--- src/rtl/alu_seq.sv ---
// alu_seq: registered WIDTH-bit ALU with a valid/ready input handshake.
//
// Single-cycle group (op[3]=0) runs the eight-entry add/sub/or/and/not table
// where op[2:1] selects the function and op[0] is the carry-in / B-invert.
// The shift group (op[3]=1) uses an iterative unit: one bit position per
// cycle, so an n-bit shift completes n edges after it was accepted.
//
// Ports:
//   clk, rst     rising-edge clock, synchronous active-high reset
//   in_valid     op/a/b presented this cycle
//   in_ready     block can accept an op this cycle (low while shifting)
//   op[3:0]      operation select
//   a, b         operands; b[SAW-1:0] is the shift amount for shift ops
//   result       registered result, holds between ops
//   flags        registered {Z,N,C,V}
//   out_valid    one-cycle pulse per accepted op
module alu_seq #(
    parameter int WIDTH = 8,
    localparam int SAW = $clog2(WIDTH)
) (
    input  logic             clk,
    input  logic             rst,
    input  logic             in_valid,
    output logic             in_ready,
    input  logic [3:0]       op,
    input  logic [WIDTH-1:0] a,
    input  logic [WIDTH-1:0] b,
    output logic [WIDTH-1:0] result,
    output logic [3:0]       flags,
    output logic             out_valid
);

    typedef enum logic {IDLE = 1'b0, SHIFT = 1'b1} state_t;

    localparam logic [1:0] SH_SHL = 2'b00;
    localparam logic [1:0] SH_SHR = 2'b01;
    localparam logic [1:0] SH_SAR = 2'b10;
    localparam logic [1:0] SH_ROL = 2'b11;

    state_t           state_q, state_d;
    logic [WIDTH-1:0] acc_q, acc_d;
    logic [SAW-1:0]   cnt_q, cnt_d;
    logic [1:0]       sop_q, sop_d;
    logic [WIDTH-1:0] result_d;
    logic [3:0]       flags_d;
    logic             out_valid_d;

    function automatic logic [3:0] mkflags(input logic [WIDTH-1:0] r,
                                           input logic c, input logic v);
        return {(r == '0), r[WIDTH-1], c, v};
    endfunction

    // ------------------------------------------------------------------
    // Single-cycle unit
    // ------------------------------------------------------------------
    logic [1:0]       ctrl;
    logic             cin;
    logic [WIDTH-1:0] bx;
    logic [WIDTH:0]   sum;
    logic [WIDTH-1:0] alu_res;
    logic             alu_c;
    logic             alu_v;

    assign ctrl = op[2:1];
    assign cin  = op[0];
    // cin doubles as the B-invert, so sub is A + ~B + 1 through the same adder
    assign bx   = cin ? ~b : b;
    assign sum  = {1'b0, a} + {1'b0, bx} + {{WIDTH{1'b0}}, cin};

    always_comb begin
        alu_res = '0;
        alu_c   = 1'b0;
        alu_v   = 1'b0;
        case (ctrl)
            2'b00: begin
                alu_res = sum[WIDTH-1:0];
                alu_c   = sum[WIDTH];
                // comparing against bx covers both add and sub overflow rules
                alu_v   = (a[WIDTH-1] == bx[WIDTH-1]) &&
                          (sum[WIDTH-1] != a[WIDTH-1]);
            end
            2'b01:   alu_res = a | bx;
            2'b10:   alu_res = a & bx;
            default: alu_res = cin ? ~b : ~a;
        endcase
    end

    // ------------------------------------------------------------------
    // One-position shift step on the accumulator
    // ------------------------------------------------------------------
    logic [WIDTH-1:0] step_res;
    logic             step_c;

    always_comb begin
        step_res = acc_q;
        step_c   = 1'b0;
        case (sop_q)
            SH_SHL: begin
                step_res = {acc_q[WIDTH-2:0], 1'b0};
                step_c   = acc_q[WIDTH-1];
            end
            SH_SHR: begin
                step_res = {1'b0, acc_q[WIDTH-1:1]};
                step_c   = acc_q[0];
            end
            SH_SAR: begin
                step_res = {acc_q[WIDTH-1], acc_q[WIDTH-1:1]};
                step_c   = acc_q[0];
            end
            default: begin
                step_res = {acc_q[WIDTH-2:0], acc_q[WIDTH-1]};
                step_c   = acc_q[WIDTH-1];
            end
        endcase
    end

    logic [SAW-1:0] shamt;
    assign shamt = b[SAW-1:0];

    // ------------------------------------------------------------------
    // FSM: next-state and outputs
    // ------------------------------------------------------------------
    always_comb begin
        state_d     = state_q;
        acc_d       = acc_q;
        cnt_d       = cnt_q;
        sop_d       = sop_q;
        result_d    = result;
        flags_d     = flags;
        out_valid_d = 1'b0;
        in_ready    = (state_q == IDLE);

        case (state_q)
            IDLE: begin
                if (in_valid) begin
                    if (!op[3]) begin
                        result_d    = alu_res;
                        flags_d     = mkflags(alu_res, alu_c, alu_v);
                        out_valid_d = 1'b1;
                    end else if (op[2]) begin
                        // reserved shift encodings: complete at once with zero
                        result_d    = '0;
                        flags_d     = 4'b1000;
                        out_valid_d = 1'b1;
                    end else if (shamt == '0) begin
                        result_d    = a;
                        flags_d     = mkflags(a, 1'b0, 1'b0);
                        out_valid_d = 1'b1;
                    end else begin
                        acc_d   = a;
                        cnt_d   = shamt;
                        sop_d   = op[1:0];
                        state_d = SHIFT;
                    end
                end
            end
            SHIFT: begin
                acc_d = step_res;
                cnt_d = cnt_q - SAW'(1);
                // final step: publish straight from the shifter so the
                // accumulator's intermediate values never reach result
                if (cnt_q == SAW'(1)) begin
                    result_d    = step_res;
                    flags_d     = mkflags(step_res, step_c, 1'b0);
                    out_valid_d = 1'b1;
                    state_d     = IDLE;
                end
            end
            default: state_d = IDLE;
        endcase
    end

    // ------------------------------------------------------------------
    // State register
    // ------------------------------------------------------------------
    always_ff @(posedge clk) begin
        if (rst) begin
            state_q   <= IDLE;
            acc_q     <= '0;
            cnt_q     <= '0;
            sop_q     <= SH_SHL;
            result    <= '0;
            flags     <= 4'b0000;
            out_valid <= 1'b0;
        end else begin
            state_q   <= state_d;
            acc_q     <= acc_d;
            cnt_q     <= cnt_d;
            sop_q     <= sop_d;
            result    <= result_d;
            flags     <= flags_d;
            out_valid <= out_valid_d;
        end
    end

endmodule

--- config.mk ---
export PLATFORM = ihp-sg13g2
export DESIGN_NAME = alu_seq
export DESIGN_NICKNAME = d
export VERILOG_FILES = /design/src/rtl/alu_seq.sv
export SDC_FILE = /design/constraint.sdc
export NUM_CORES = 1
export LEC_CHECK = 0
export ABC_AREA = 1
export BUFFER_PORTS_ARGS = -buffer_cell sg13g2_buf_2
export CAP_MARGIN = 20
export CORE_MARGIN = 24
export CORE_UTILIZATION = 45
export DETAILED_ROUTE_END_ITERATION = 8
export GPL_ROUTABILITY_DRIVEN = 0
export GPL_TIMING_DRIVEN = 0
export PLACE_DENSITY = 0.65
export SKIP_LAST_GASP = 1
export SLEW_MARGIN = 10
export SYNTH_ARGS = -nofsm -noshare
export SYNTH_HDL_FRONTEND = slang
export SYNTH_SLANG_ARGS = --single-unit
export TNS_END_PERCENT = 10
--- constraint.sdc ---
create_clock -name clk -period 2.1 [get_ports clk]
set_input_delay 0.63 -clock clk [delete_from_list [all_inputs] [get_ports clk]]
set_output_delay 0.63 -clock clk [all_outputs]
set_load 0.02 [all_outputs]
* Word-level counts from Yosys, hierarchy flattened
Cells that the tools add are included.
** Operators by class
- Reductions and logical operators :: 11
- $add $sub $neg :: 3
- Equality and inequality tests :: 13
- Bitwise operators :: 7
- Mux-type cells :: 41
** Operators by type and width (count)
- $mux 8 :: 11
- $pmux 8 s3 :: 2
- $pmux 8 s2 :: 2
- $logic_not 8->1 :: 3
- $mux 4 :: 5
- $not 8->8 :: 2
- $mux 1 :: 13
- $mux 3 :: 4
- $add 8x8->9 :: 1
- $add 9x1->9 :: 1
- $and 8x8->8 :: 1
- $or 8x8->8 :: 1
- $pmux 4 s2 :: 1
- $ne 2x2->1 const B :: 3
- $pmux 3 s2 :: 1
- $reduce_and 5->1 :: 1
- $eq 2x1->1 const B :: 2
- $eq 2x2->1 const B :: 2
- $logic_not 2->1 :: 2
- $ne 2x1->1 const B :: 2
- $ne 4x3->1 const B :: 1
- $pmux 1 s2 :: 2
- $reduce_and 4->1 :: 1
- $eq 3x1->1 const B :: 1
- other kinds (8) :: 10
** Word-level totals
- Register bits after elaboration :: 27
- Output and inout bits :: 14
- Bits of input ports :: 23
- Word-level logic and storage cells :: 82

* Depth between registers and ports, before layout
Gate-level depths: netlist (run 1).
- Depth after elaboration :: 10
- Depth in mapped cells :: 17
- Mapped depth without buffers :: 16

* Worst setup path after synthesis (run 1)
No wires, ideal clock.
- Path type :: input -> register
- From :: in op[0]
- To :: reg flags[2]
- Setup time :: 0.123 ns
- Path slack :: 0.235 ns
- Data arrival time :: 1.742 ns
- Required time :: 1.977 ns
- Stages on the path :: 17
- Buffers on the path :: 1
- Path through :: buf_16 > xnor2_1 > nor2_1 > a21oi_2 > o21ai_1 > nand2_2 > nand2_2 > nand2_2 > nand2_2 > nand2_2 > nand3_1 > nand2_2 > nand2_2 > nand3_1 > nand2_1 > nand2_2 > a21oi_2
** Between the ends
- Word-level cells in the longest chain between the ends :: 7
- Elaborated cells between the ends (all ways) :: 10
- Classes of those cells :: add/sub (2); mux (6); bitwise (2)
** RTL lines
- start, declared :: RTL line 25 : input logic [3:0] op,
- $mux 8 :: RTL line 67 : assign bx = cin ? ~b : b;
- $add 8x8->9 :: RTL line 68 : assign sum = {1'b0, a} + {1'b0, bx} + {{WIDTH{1'b0}}, cin};
- $add 9x1->9 :: RTL line 68
- $pmux 8 s3 * :: RTL line 74 : case (ctrl)
- $mux 4 * :: RTL line 136 : if (!op[3]) begin
- $mux 4 * :: RTL line 135 : if (in_valid) begin
- $pmux 4 s2 * :: RTL line 133 : case (state_q)
- end signal, assigned :: RTL line 191 : flags <= flags_d;
- end, declared :: RTL line 29 : output logic [3:0] flags,
Mark *: on every way between the ends. The rest lies on a longest branch, timed or not. The select of a mux whose other input is x is not followed.
A chain may end at the register's enable or synchronous reset.

* Worst setup path after layout (run 1)
- From :: in op[3]
- To :: reg flags[0]
** Between the ends
- Word-level cells in the longest chain between the ends :: 3
- Elaborated cells between the ends (all ways) :: 5
- Classes of those cells :: eq/ne (1); mux (3); reduce/logical (1)
** RTL lines (RTL line)
- $mux 4 :: 136
- $mux 4 :: 135
- $pmux 4 s2 :: 133
Several ways; a longest one is shown, not always the timed one. The select of a mux whose other input is x is not followed.

==> results of run 1 <==
cells in the mapped netlist (all sizes together), types with 2 or more instances:
| cell type | n | area share [%] |
|---|---|---|
| a21oi | 32 | 7.7 |
| a221oi | 10 | 3.7 |
| a22oi | 4 | 1.1 |
| buf | 10 | 3.0 |
| dfrbpq | 26 | 32 |
| inv | 38 | 5.4 |
| nand2 | 60 | 12 |
| nand2b | 12 | 2.8 |
| nand3 | 23 | 5.3 |
| nand4 | 2 | 0.55 |
| nor2 | 50 | 9.4 |
| nor2b | 5 | 1.2 |
| nor3 | 8 | 1.8 |
| o21ai | 37 | 8.5 |
| xnor2 | 7 | 2.6 |
through the flow:
stage	util [%]	instance area, µm²
after detailed placement	53.4	4510
after global placement	52.3	4420
after floorplan	-	4110
after CTS	54.3	4590
final	54.4	4590
after global routing	54.4	4590
placed cells by master, fill, tap and decap left out, types with 18 or more instances in the layout:
| cell | count |
|---|---|
| sg13g2_a21oi_1 | 30 |
| sg13g2_buf_1 | 18 |
| sg13g2_buf_2 | 36 |
| sg13g2_dfrbpq_1 | 26 |
| sg13g2_inv_1 | 39 |
| sg13g2_nand2_1 | 51 |
| sg13g2_nand3_1 | 23 |
| sg13g2_nor2_1 | 48 |
| sg13g2_o21ai_1 | 37 |
| sg13g2_tiehi | 26 |
sequential cells by signal, summed over array words and instances, names as in the netlist:
signal / flops
result: 7
cnt_q: 3
state_q: 1
flags: 4
out_valid: 1
acc_q: 8
sop_q: 2
kinds of logic (layout without fill, tap and decap cells):
kind of cell    count (synthesis)  after routing  synth area share, %
other cells                     1             26                0.185
buf+inv                        48            101                 8.45
simple gates                  164            164                 34.2
compound gates                 84             84                 21.3
xor+xnor                        8              8                 2.95
flops                          26             26                 32.4
mux                             1              1                0.462
worst max-delay path: stages:
cell	delay [ns]
sg13g2_buf_2	0.07
sg13g2_inv_1	0.04
sg13g2_nor2_1	0.26
sg13g2_nand2_1	0.11
sg13g2_nand3_1	0.08
sg13g2_nand2_1	0.11
sg13g2_buf_1	0.19
sg13g2_inv_1	0.12
sg13g2_buf_1	0.11
sg13g2_buf_1	0.19
sg13g2_a22oi_1	0.12
sg13g2_nor2_1	0.07
cell type report:
type	count	area (µm²)
timing repair buffer	46	397
inverter	38	212
buffer	10	120
fill	536	3860
sequential	26	1270
tie	26	189
clock buffer	5	72.6
clock inverter	2	10.9
multi-input combinational	257	2320
timing repair:
action | 4_1_cts | 5_1_grt
resized for setup | 0 | 1
hold buffers | 0 | 0
endpoints found under the setup margin | 0 | 8
endpoints found under the hold margin | 0 | 0
report_power, final:
| part | switching [mW] | internal, mW |
|---|---|---|
| combinational | 0.184 | 0.105 |
| clock | 0.111 | 0.0910 |
| sequential | 0.0152 | 0.714 |
| total | 0.310 | 0.910 |
metal layers:
layer | global-route usage, % | wire length [µm]
Metal5 | 0 | 0
Metal2 | 16.1 | 4750
Metal4 | 0.141 | 229
Metal3 | 11.0 | 4310
how the worst max path moves through the flow:
stage / startpoint / end / slack, ns / cells past startpoint
floorplan: op[0] / flags[2]$_SDFFE_PP0P_ / 0.24 / 17
global placement: op[3] / flags[3]$_SDFFE_PP0P_ / -0.07 / 10
detailed placement: op[0] / flags[3]$_SDFFE_PP0P_ / -0.13 / 15
CTS: op[0] / flags[3]$_SDFFE_PP0P_ / 0.08 / 15
global route: op[3] / flags[0]$_SDFFE_PP0P_ / -0.08 / 12
finish: op[3] / flags[0]$_SDFFE_PP0P_ / 0.07 / 12
==> results.py, run 1 <==
metrics = {
    "timing": {
        "fanout_violations": 0,
        "timing.final.hold_violations": 0,
        "finalHoldWorstSlack_ns": 0.314,
        "worst-slew-pin-transition_ns": 0.389,
        "rsz0062_at_grt": "true",
        "relSlewSlack_pct": 84.5,
        "setup_viol": 0,
        "final_critical_path_setup_slack_ns": 0.0698,
        "finClkSkew_ns": 0.00776,
        "fin_tns_setup_ns": 0,
        "fin_crit_sh_pct": 96.7,
        "timing.final.max_slew_violations": 0,
        "timing.fmax_ghz": 0.493,
        "min_period_ns": 2.03,
    },
    "place": {
        "detailed_place_hpwl_mm": 7.76,
        "preCtsSetupSlack_ns": -0.134,
        "buffer_ports.inserted": 34,
        "place.detailed.instances": 403,
    },
    "synthesis": {
        "synth.distinct_cells": 30,
        "synth-seq-cells": 26,
        "synth-warning-count": 1,
        "sequential_cell_area_fraction_in_the_yosys_report_pct": 32.4,
        "synth.cell_area_mm2": 0.00393,
        "post_synth.cell_area_avg_um2": 11.8,
        "yosys_most_used_dff": "sg13g2_dfrbpq_1",
        "postSynthCellCount": 332,
    },
    "final_layout": {
        "areaGrowthSynthToFinish_pct": 16.9,
        "antennaDiodeCount": 0,
        "nets": 433,
        "final-instance-count-excl-fill": 410,
        "drive_above_1_share_pct": 13.9,
    },
    "worst_setup_path": {
        "rr_endpoint": "flags[3]$_SDFFE_PP0P_",
        "worstRegToRegCells": 12,
        "reg2reg_from": "state_q$_SDFF_PP0_",
        "worst_setup_path_end_kind": "flop",
        "arrival_ns": 2.11,
        "crit_path_max_fanout": 8,
        "path_class": "primary input to flop",
        "worst-r2r-setup-slack_ns": 0.53,
        "startpoint_type": "primary input",
        "crit_required_ns": 2.18,
    },
    "floorplan": {
        "io_pins": 37,
        "fp.coreArea_mm2": 0.00845,
        "die_h_um": 141,
        "dieWidth_um": 141,
        "tap-cell-count": 0,
        "num_rows": 24,
        "initial_util_pct": 46.5,
        "floorplan.die_area_mm2": 0.0200,
    },
    "clocking": {
        "tritoncts.num_buffers": 5,
        "htreeDepth": 2,
        "clock_sink_count": 26,
        "clockRootBuffer": "sg13g2_buf_4",
        "tritoncts": "done",
        "clockBufferDepth": 2,
        "clkSlewWorstSetupHoldPaths_ns": 0.05,
        "postCtsSetupBuffers": 0,
        "clock_network_latency_to_the_later_pin_of_the_worst_skew_pair_ns": 0.20,
    },
    "route": {
        "wl_mm": 9.29,
        "postRouteAntennaNets": 0,
        "wl_per_cell_um": 22.6,
        "drcViolationCount": 0,
        "num_vias": 2358,
        "detailed_routing_iterations_pass_1": 4,
        "initialDrtViolationCount": 121,
        "vias_per_cell": 5.75,
    },
    "min_path": {
        "timing.hold.worst.class": "flop to flop",
        "hold_path_depth": 2,
        "min-delay-start": "result[2]$_SDFFE_PP0P_",
        "timing.hold.worst_endpoint": "result[2]$_SDFFE_PP0P_",
    },
    "grt": {
        "grt_max_degree": 9,
        "via_count_of_the_first_global_routing_pass": 2459,
        "remaining_global_route_overflow": 0,
        "antenna_found_initial": 0,
        "grt_pass1_wl_mm": 14.9,
        "groute.usage.overall_pct": 6.66,
    },
    "run": {
        "cap_violations": 0,
    },
    "power": {
        "finalPower_mw": 1.22,
        "power.static_leakage_nw": 252,
        "worst_ir_drop_vdd_v": 0.00413,
        "power-per-cell-area_mw_per_mm2": 266,
    },
    "status": {
        "run_status": "completed",
    },
}
(Power assumes the default switching activity.)
==> inputs of run 2 (changes only) <==
- MAX_ROUTING_LAYER: default -> Metal4
==> results.py, run 2 (synthesis gave the netlist of run 1 again) <==
metrics = {
    "worst_setup_path": {
        "critical_path_buf_inv_count": 6,
        "crit_required_ns": 2.18,
        "startpoint_type": "primary input",
        "critical-path-slowest-cell": "sg13g2_nor2_1",
        "crit_family": "buffers and inverters",
        "path_class": "primary input to flop",
        "worst_setup_path_end_kind": "flop",
        "critical_path.max_stage_delay_ns": 0.27,
        "crit_path_max_fanout": 8,
        "arrival_ns": 2.14,
        "path_cells": "buf_2 -> inv_1 -> nor2_1 -> nand2_1 -> nand3_1 -> nand2_1 -> buf_1 -> inv_1 -> buf_1 -> buf_1 -> a22oi_1 -> nor2_1",
        "critical-path-top-cell-by-count": "sg13g2_buf_1",
    },
    "place": {
        "preCtsSetupSlack_ns": -0.134,
        "buffer_ports.inserted": 34,
        "place.detailed.instances": 403,
        "detailed_place_hpwl_mm": 7.76,
    },
    "final_layout": {
        "nets": 433,
        "antennaDiodeCount": 0,
        "drive_above_1_share_pct": 13.9,
        "top_regs": "acc_q x8, result x7, flags x4",
        "final_common_cell": "sg13g2_nand2_1",
        "final_cell_mix": "sg13g2_nand2_1 (51), sg13g2_nor2_1 (48), sg13g2_inv_1 (39)",
        "final-instance-count-excl-fill": 410,
        "largest_register_ffs": 8,
        "areaGrowthSynthToFinish_pct": 16.9,
        "fillCellCount": 536,
        "registers.top_by_ff_count": "acc_q",
    },
    "timing": {
        "fin_crit_sh_pct": 97.8,
        "fanout_violations": 0,
        "min_period_ns": 2.05,
        "setup_viol": 0,
        "rsz0062_at_grt": "true",
        "worst-slew-pin-transition_ns": 0.373,
        "fin_tns_setup_ns": 0,
        "timing.final.hold_violations": 0,
        "finClkSkew_ns": 0.00586,
        "relSlewSlack_pct": 85.1,
        "timing.final.max_slew_violations": 0,
        "timing.fmax_ghz": 0.487,
        "final_critical_path_setup_slack_ns": 0.0464,
    },
    "floorplan": {
        "io_pins": 37,
        "die_h_um": 141,
        "num_rows": 24,
        "tap-cell-count": 0,
        "fp.coreArea_mm2": 0.00845,
        "dieWidth_um": 141,
        "initial_util_pct": 46.5,
        "floorplan.die_area_mm2": 0.0200,
    },
    "grt": {
        "groute.usage.overall_pct": 9.24,
        "remaining_global_route_overflow": 0,
        "grt_max_degree": 9,
        "grt_pass1_wl_mm": 14.9,
        "antenna_found_initial": 0,
        "via_count_of_the_first_global_routing_pass": 2468,
    },
    "power": {
        "worst_ir_drop_vdd_v": 0.00405,
        "power.static_leakage_nw": 252,
        "power-per-cell-area_mw_per_mm2": 266,
    },
    "route": {
        "detailed_routing_iterations_pass_1": 4,
        "drcViolationCount": 0,
        "initialDrtViolationCount": 138,
        "vias_per_cell": 5.82,
        "wl_per_cell_um": 22.6,
        "num_vias": 2388,
        "postRouteAntennaNets": 0,
        "wl_mm": 9.29,
    },
    "run": {
        "cap_violations": 0,
    },
    "clocking": {
        "clkSlewWorstSetupHoldPaths_ns": 0.05,
        "htreeDepth": 2,
        "tritoncts.num_buffers": 5,
        "clockRootBuffer": "sg13g2_buf_4",
        "clock_sink_count": 26,
        "tritoncts": "done",
        "clockBufferDepth": 2,
        "clock_network_latency_to_the_later_pin_of_the_worst_skew_pair_ns": 0.20,
    },
    "status": {
        "run_status": "completed",
    },
    "min_path": {
        "timing.hold.worst.class": "flop to flop",
    },
}
run 2: cell counts in the layout (fill, tap and decap cells not counted):
No cell type changed its count.
run 2: worst min-delay path, delay by kind of cell, from the launching register on:
| kind | cells | cell delay [ns] |
|---|---|---|
| compound gates | 1 | 0.07 |
| flops | 1 | 0.19 |
| simple gates | 1 | 0.03 |
run 2: worst paths after layout:
| check | startpoint | end | slack [ns] | cells past startpoint |
|---|---|---|---|---|
| worst max-delay path | op[3] | flags[0]$_SDFFE_PP0P_ | 0.05 | 12 |
| worst min-delay path | result[2]$_SDFFE_PP0P_ | result[2]$_SDFFE_PP0P_ | 0.31 | 2 |
| worst max register to register | state_q$_SDFF_PP0_ | result[0]$_SDFFE_PP0P_ | 0.53 | 9 |
| worst min register to register | result[2]$_SDFFE_PP0P_ | result[2]$_SDFFE_PP0P_ | 0.31 | 2 |
run 2: area by class of cell:
class / count / area (µm²) / area share [%]
multi-input combinational: 257 / 2320 / 50.5
tie: 26 / 189 / 4.11
clock inverter: 2 / 10.9 / 0.237
buffer: 10 / 120 / 2.61
timing repair buffer: 46 / 397 / 8.65
sequential: 26 / 1270 / 27.7
clock buffer: 5 / 72.6 / 1.58
inverter: 38 / 212 / 4.62
run 2: what timing repair did:
action                     CTS  global route
hold buffers                 0             0
gates resized for setup      0             1
setup endpoints to repair    0             8
setup buffers                0             0
run 2: metal layers:
layer,GRT usage (%),wire [µm],vias up,part of all wire [%]
Metal3,11.0,4350,51,47
Metal4,0.141,278,0,3.0
Metal1,-,-,1260,-
Metal2,16.0,4660,1077,50
Metal5,-,0,-,0
run 2: metrics by stage:
step | hold WS [ns] | total power, mW | util, % | instance area (µm²)
finish | 0.312 | 1.22 | 54.4 | 4590
detailed placement | 0.301 | 1.02 | 53.4 | 4510
floorplan | 0.288 | 0.930 | - | 4110
global placement | 0.296 | 1.01 | 52.3 | 4420
CTS | 0.315 | 1.22 | 54.3 | 4590
global route | 0.332 | 1.29 | 54.4 | 4590
run 2: power breakdown:
part	total (mW)	switching, mW	internal [mW]
sequential	0.729	0.0150	0.714
combinational	0.290	0.184	0.105
clock	0.201	0.110	0.0910
total	1.22	0.310	0.910
==> inputs of run 3 (changes only) <==
- ABC_AREA: 1 -> default
- CORE_ASPECT_RATIO: default -> 0.7
- PLACE_DENSITY: 0.65 -> default
==> results.py, run 3 <==
metrics = {
    "min_path": {
        "min-delay-start": "result[4]$_SDFFE_PP0P_",
        "timing.hold.worst.class": "flop to flop",
    },
    "synthesis": {
        "synth.distinct_cells": 40,
        "synth.cell_area_mm2": 0.00651,
        "postSynthCellCount": 554,
        "post-synth-top-area-cell": "sg13g2_dfrbpq_1",
        "netlist_top_cells_count": "sg13g2_nor2_1 (71), sg13g2_nand2_1 (61), sg13g2_o21ai_1 (57)",
        "synthMostInstantiatedCell": "sg13g2_nor2_1",
        "synth-seq-cells": 26,
        "post_synth.cell_area_avg_um2": 11.7,
        "sequential_cell_area_fraction_in_the_yosys_report_pct": 19.6,
        "synth-warning-count": 1,
        "yosys-top-cells-area": "sg13g2_dfrbpq_1 (20%), sg13g2_o21ai_1 (7.9%), sg13g2_nor2_1 (7.9%)",
        "synth_top_area_share_pct": 19.6,
        "yosys_most_used_dff": "sg13g2_dfrbpq_1",
    },
    "grt": {
        "antenna_found_initial": 0,
        "groute.usage.overall_pct": 11.8,
        "grt_pass1_wl_mm": 28.5,
        "remaining_global_route_overflow": 0,
        "grt_max_degree": 9,
        "via_count_of_the_first_global_routing_pass": 4434,
    },
    "worst_setup_path": {
        "arrival_ns": 2.53,
        "reg2reg_from": "state_q$_SDFF_PP0_",
        "path_class": "primary input to flop",
        "crit_family": "compound AO/OA/AOI/OAI gates",
        "critical-path-slowest-cell": "sg13g2_a221oi_1",
        "worst_setup_path_end_kind": "flop",
        "critical_path.max_stage_delay_ns": 0.20,
        "critical_path_buf_inv_count": 5,
        "crit_path_max_fanout": 8,
        "worstSetupStartpoint": "b[1]",
        "startpoint_type": "primary input",
        "path_cells": "buf_16 -> buf_16 -> a22oi_1 -> o21ai_1 -> buf_1 -> nand4_1 -> nand3b_1 -> buf_8 -> buf_4 -> nand4_1 -> a21o_1 -> a21o_1 -> a221oi_1 -> a221oi_1 -> or2_1 -> o21ai_1",
        "crit_required_ns": 2.10,
    },
    "final_layout": {
        "finalCoreUtilization_pct": 57.4,
        "final-instance-count-excl-fill": 685,
        "nets": 708,
        "final_common_cell": "sg13g2_buf_1",
        "largest_register_ffs": 8,
        "top_regs": "acc_q x8, result x7, flags x4",
        "register_area_mm2": 0.00127,
        "antennaDiodeCount": 0,
        "fillCellCount": 777,
        "multi_input_area_mm2": 0.00445,
        "final_cell_mix": "sg13g2_buf_1 (101), sg13g2_nor2_1 (71), sg13g2_nand2_1 (59)",
        "areaGrowthSynthToFinish_pct": 19.7,
        "final_design_area_no_fill_mm2": 0.00779,
        "drive_above_1_share_pct": 12.0,
        "registers.top_by_ff_count": "acc_q",
    },
    "route": {
        "wl_metal2_mm": 7.92,
        "postRouteAntennaNets": 0,
        "detailed_routing_iterations_pass_1": 5,
        "metal4_length_um": 879,
        "routed-wl-metal3_mm": 9.46,
        "vias_per_cell": 6.65,
        "wl_per_cell_um": 26.7,
        "drcViolationCount": 0,
        "initialDrtViolationCount": 491,
        "wl_mm": 18.3,
        "num_vias": 4558,
    },
    "status": {
        "failed_checks": "setup timing",
        "run_status": "finished with violations",
    },
    "floorplan": {
        "io_pins": 37,
        "num_rows": 25,
        "dieWidth_um": 192,
        "floorplan.die_area_mm2": 0.0285,
        "fp.coreArea_mm2": 0.0136,
        "initial_util_pct": 48.0,
        "tap-cell-count": 0,
        "die_h_um": 149,
    },
    "power": {
        "worst_ir_drop_vdd_v": 0.00306,
        "power.sequential.fraction_pct": 45.2,
        "switching_share_pct": 29.6,
        "switching_power_mw": 0.480,
        "clockPowerShare_pct": 19.1,
        "pwr-share-comb_pct": 35.7,
        "p_int_mw": 1.14,
        "power.static_leakage_nw": 403,
        "power-per-cell-area_mw_per_mm2": 208,
    },
    "timing": {
        "min_period_ns": 2.53,
        "timing.final.max_slew_violations": 0,
        "finalHoldWorstSlack_ns": 0.293,
        "setup_viol": 13,
        "fanout_violations": 0,
        "fin_crit_sh_pct": 120,
        "worst-slew-pin-transition_ns": 0.373,
        "relSlewSlack_pct": 85.1,
        "final_critical_path_setup_slack_ns": -0.428,
        "finClkSkew_ns": 0.00549,
        "rsz0062_at_grt": "true",
        "timing.final.hold_violations": 0,
        "timing.fmax_ghz": 0.396,
    },
    "place": {
        "buffer_ports.inserted": 24,
        "detailed_place_hpwl_mm": 14.7,
        "place.detailed.instances": 648,
        "preCtsSetupSlack_ns": -0.919,
        "detailed_place.area_mm2": 0.00724,
    },
    "clocking": {
        "clock_network_latency_to_the_later_pin_of_the_worst_skew_pair_ns": 0.15,
        "clockRootBuffer": "sg13g2_buf_8",
        "clkSlewWorstSetupHoldPaths_ns": 0.03,
        "clockBufferDepth": 2,
        "htreeDepth": 2,
        "ctsHoldBuffers": 0,
        "tritoncts.num_buffers": 5,
        "tritoncts": "done",
        "clock_sink_count": 26,
    },
    "run": {
        "cap_violations": 0,
    },
}
==> run 3: power by group through the flow <==
| stage | logic, mW | registers, mW | clock network, mW |
|---|---|---|---|
| after detailed placement | 0.519 | 0.738 | 0 |
| after floorplan | 0.360 | 0.743 | 0 |
| final | 0.578 | 0.732 | 0.310 |
| after CTS | 0.552 | 0.732 | 0.314 |
| after global routing | 0.627 | 0.734 | 0.337 |
| after global placement | 0.487 | 0.737 | 0 |
==> run 3: cells by family after synthesis <==
family	Yosys count	share of synthesized area, %
AO/OA/AOI/OAI	154	24.5
XOR/XNOR	8	1.78
buffers and inverters	81	12.7
multiplexers	21	5.86
AND/OR/NAND/NOR	263	35.4
flip-flops	26	19.6
other	1	0.112
==> run 3: final cells by class <==
cell class	count	area share (%)
clock inverter	2	0.140
timing repair buffer	99	11.6
sequential	26	16.4
tie	26	2.42
multi-input combinational	446	57.1
clock buffer	5	1.51
inverter	24	1.77
buffer	57	9.07
==> run 3: layer usage <==
metal / up-vias / global-route usage (%) / part of all wire (%)
Metal1: 2225 / - / -
Metal2: 2119 / 18.4 / 43
Metal5: - / - / 0
Metal4: 0 / 0.0792 / 4.8
Metal3: 214 / 15.7 / 52
==> run 3: repair_timing <==
item	CTS	global route
gates resized for setup	23	17
setup buffers	18	14
setup endpoints to repair	13	19
pin swaps	17	23
==> run 3: final timing paths <==
check	endpoint	slack, ns	cells after the start
max	flags[3]$_SDFFE_PP0P_	-0.43	16
max reg2reg	result[6]$_SDFFE_PP0P_	0.51	8
min	result[4]$_SDFFE_PP0P_	0.29	2
min reg2reg	result[4]$_SDFFE_PP0P_	0.29	2
==> run 3: worst reg2reg max path, stage delays in order (launching register included) <==
cell,delay (ns)
sg13g2_dfrbpq_1,0.20
sg13g2_buf_1,0.12
sg13g2_buf_1,0.20
sg13g2_buf_1,0.14
sg13g2_buf_1,0.20
sg13g2_buf_1,0.16
sg13g2_buf_1,0.22
sg13g2_a22oi_1,0.14
sg13g2_a21oi_1,0.09
==> run 3: stage by stage <==
step / total power [mW] / setup TNS, ns
after floorplan: 1.10 / -0.304
after detailed placement: 1.26 / -7.83
final: 1.62 / -3.04
after global routing: 1.70 / -5.12
after CTS: 1.60 / -2.92
after global placement: 1.22 / -3.00
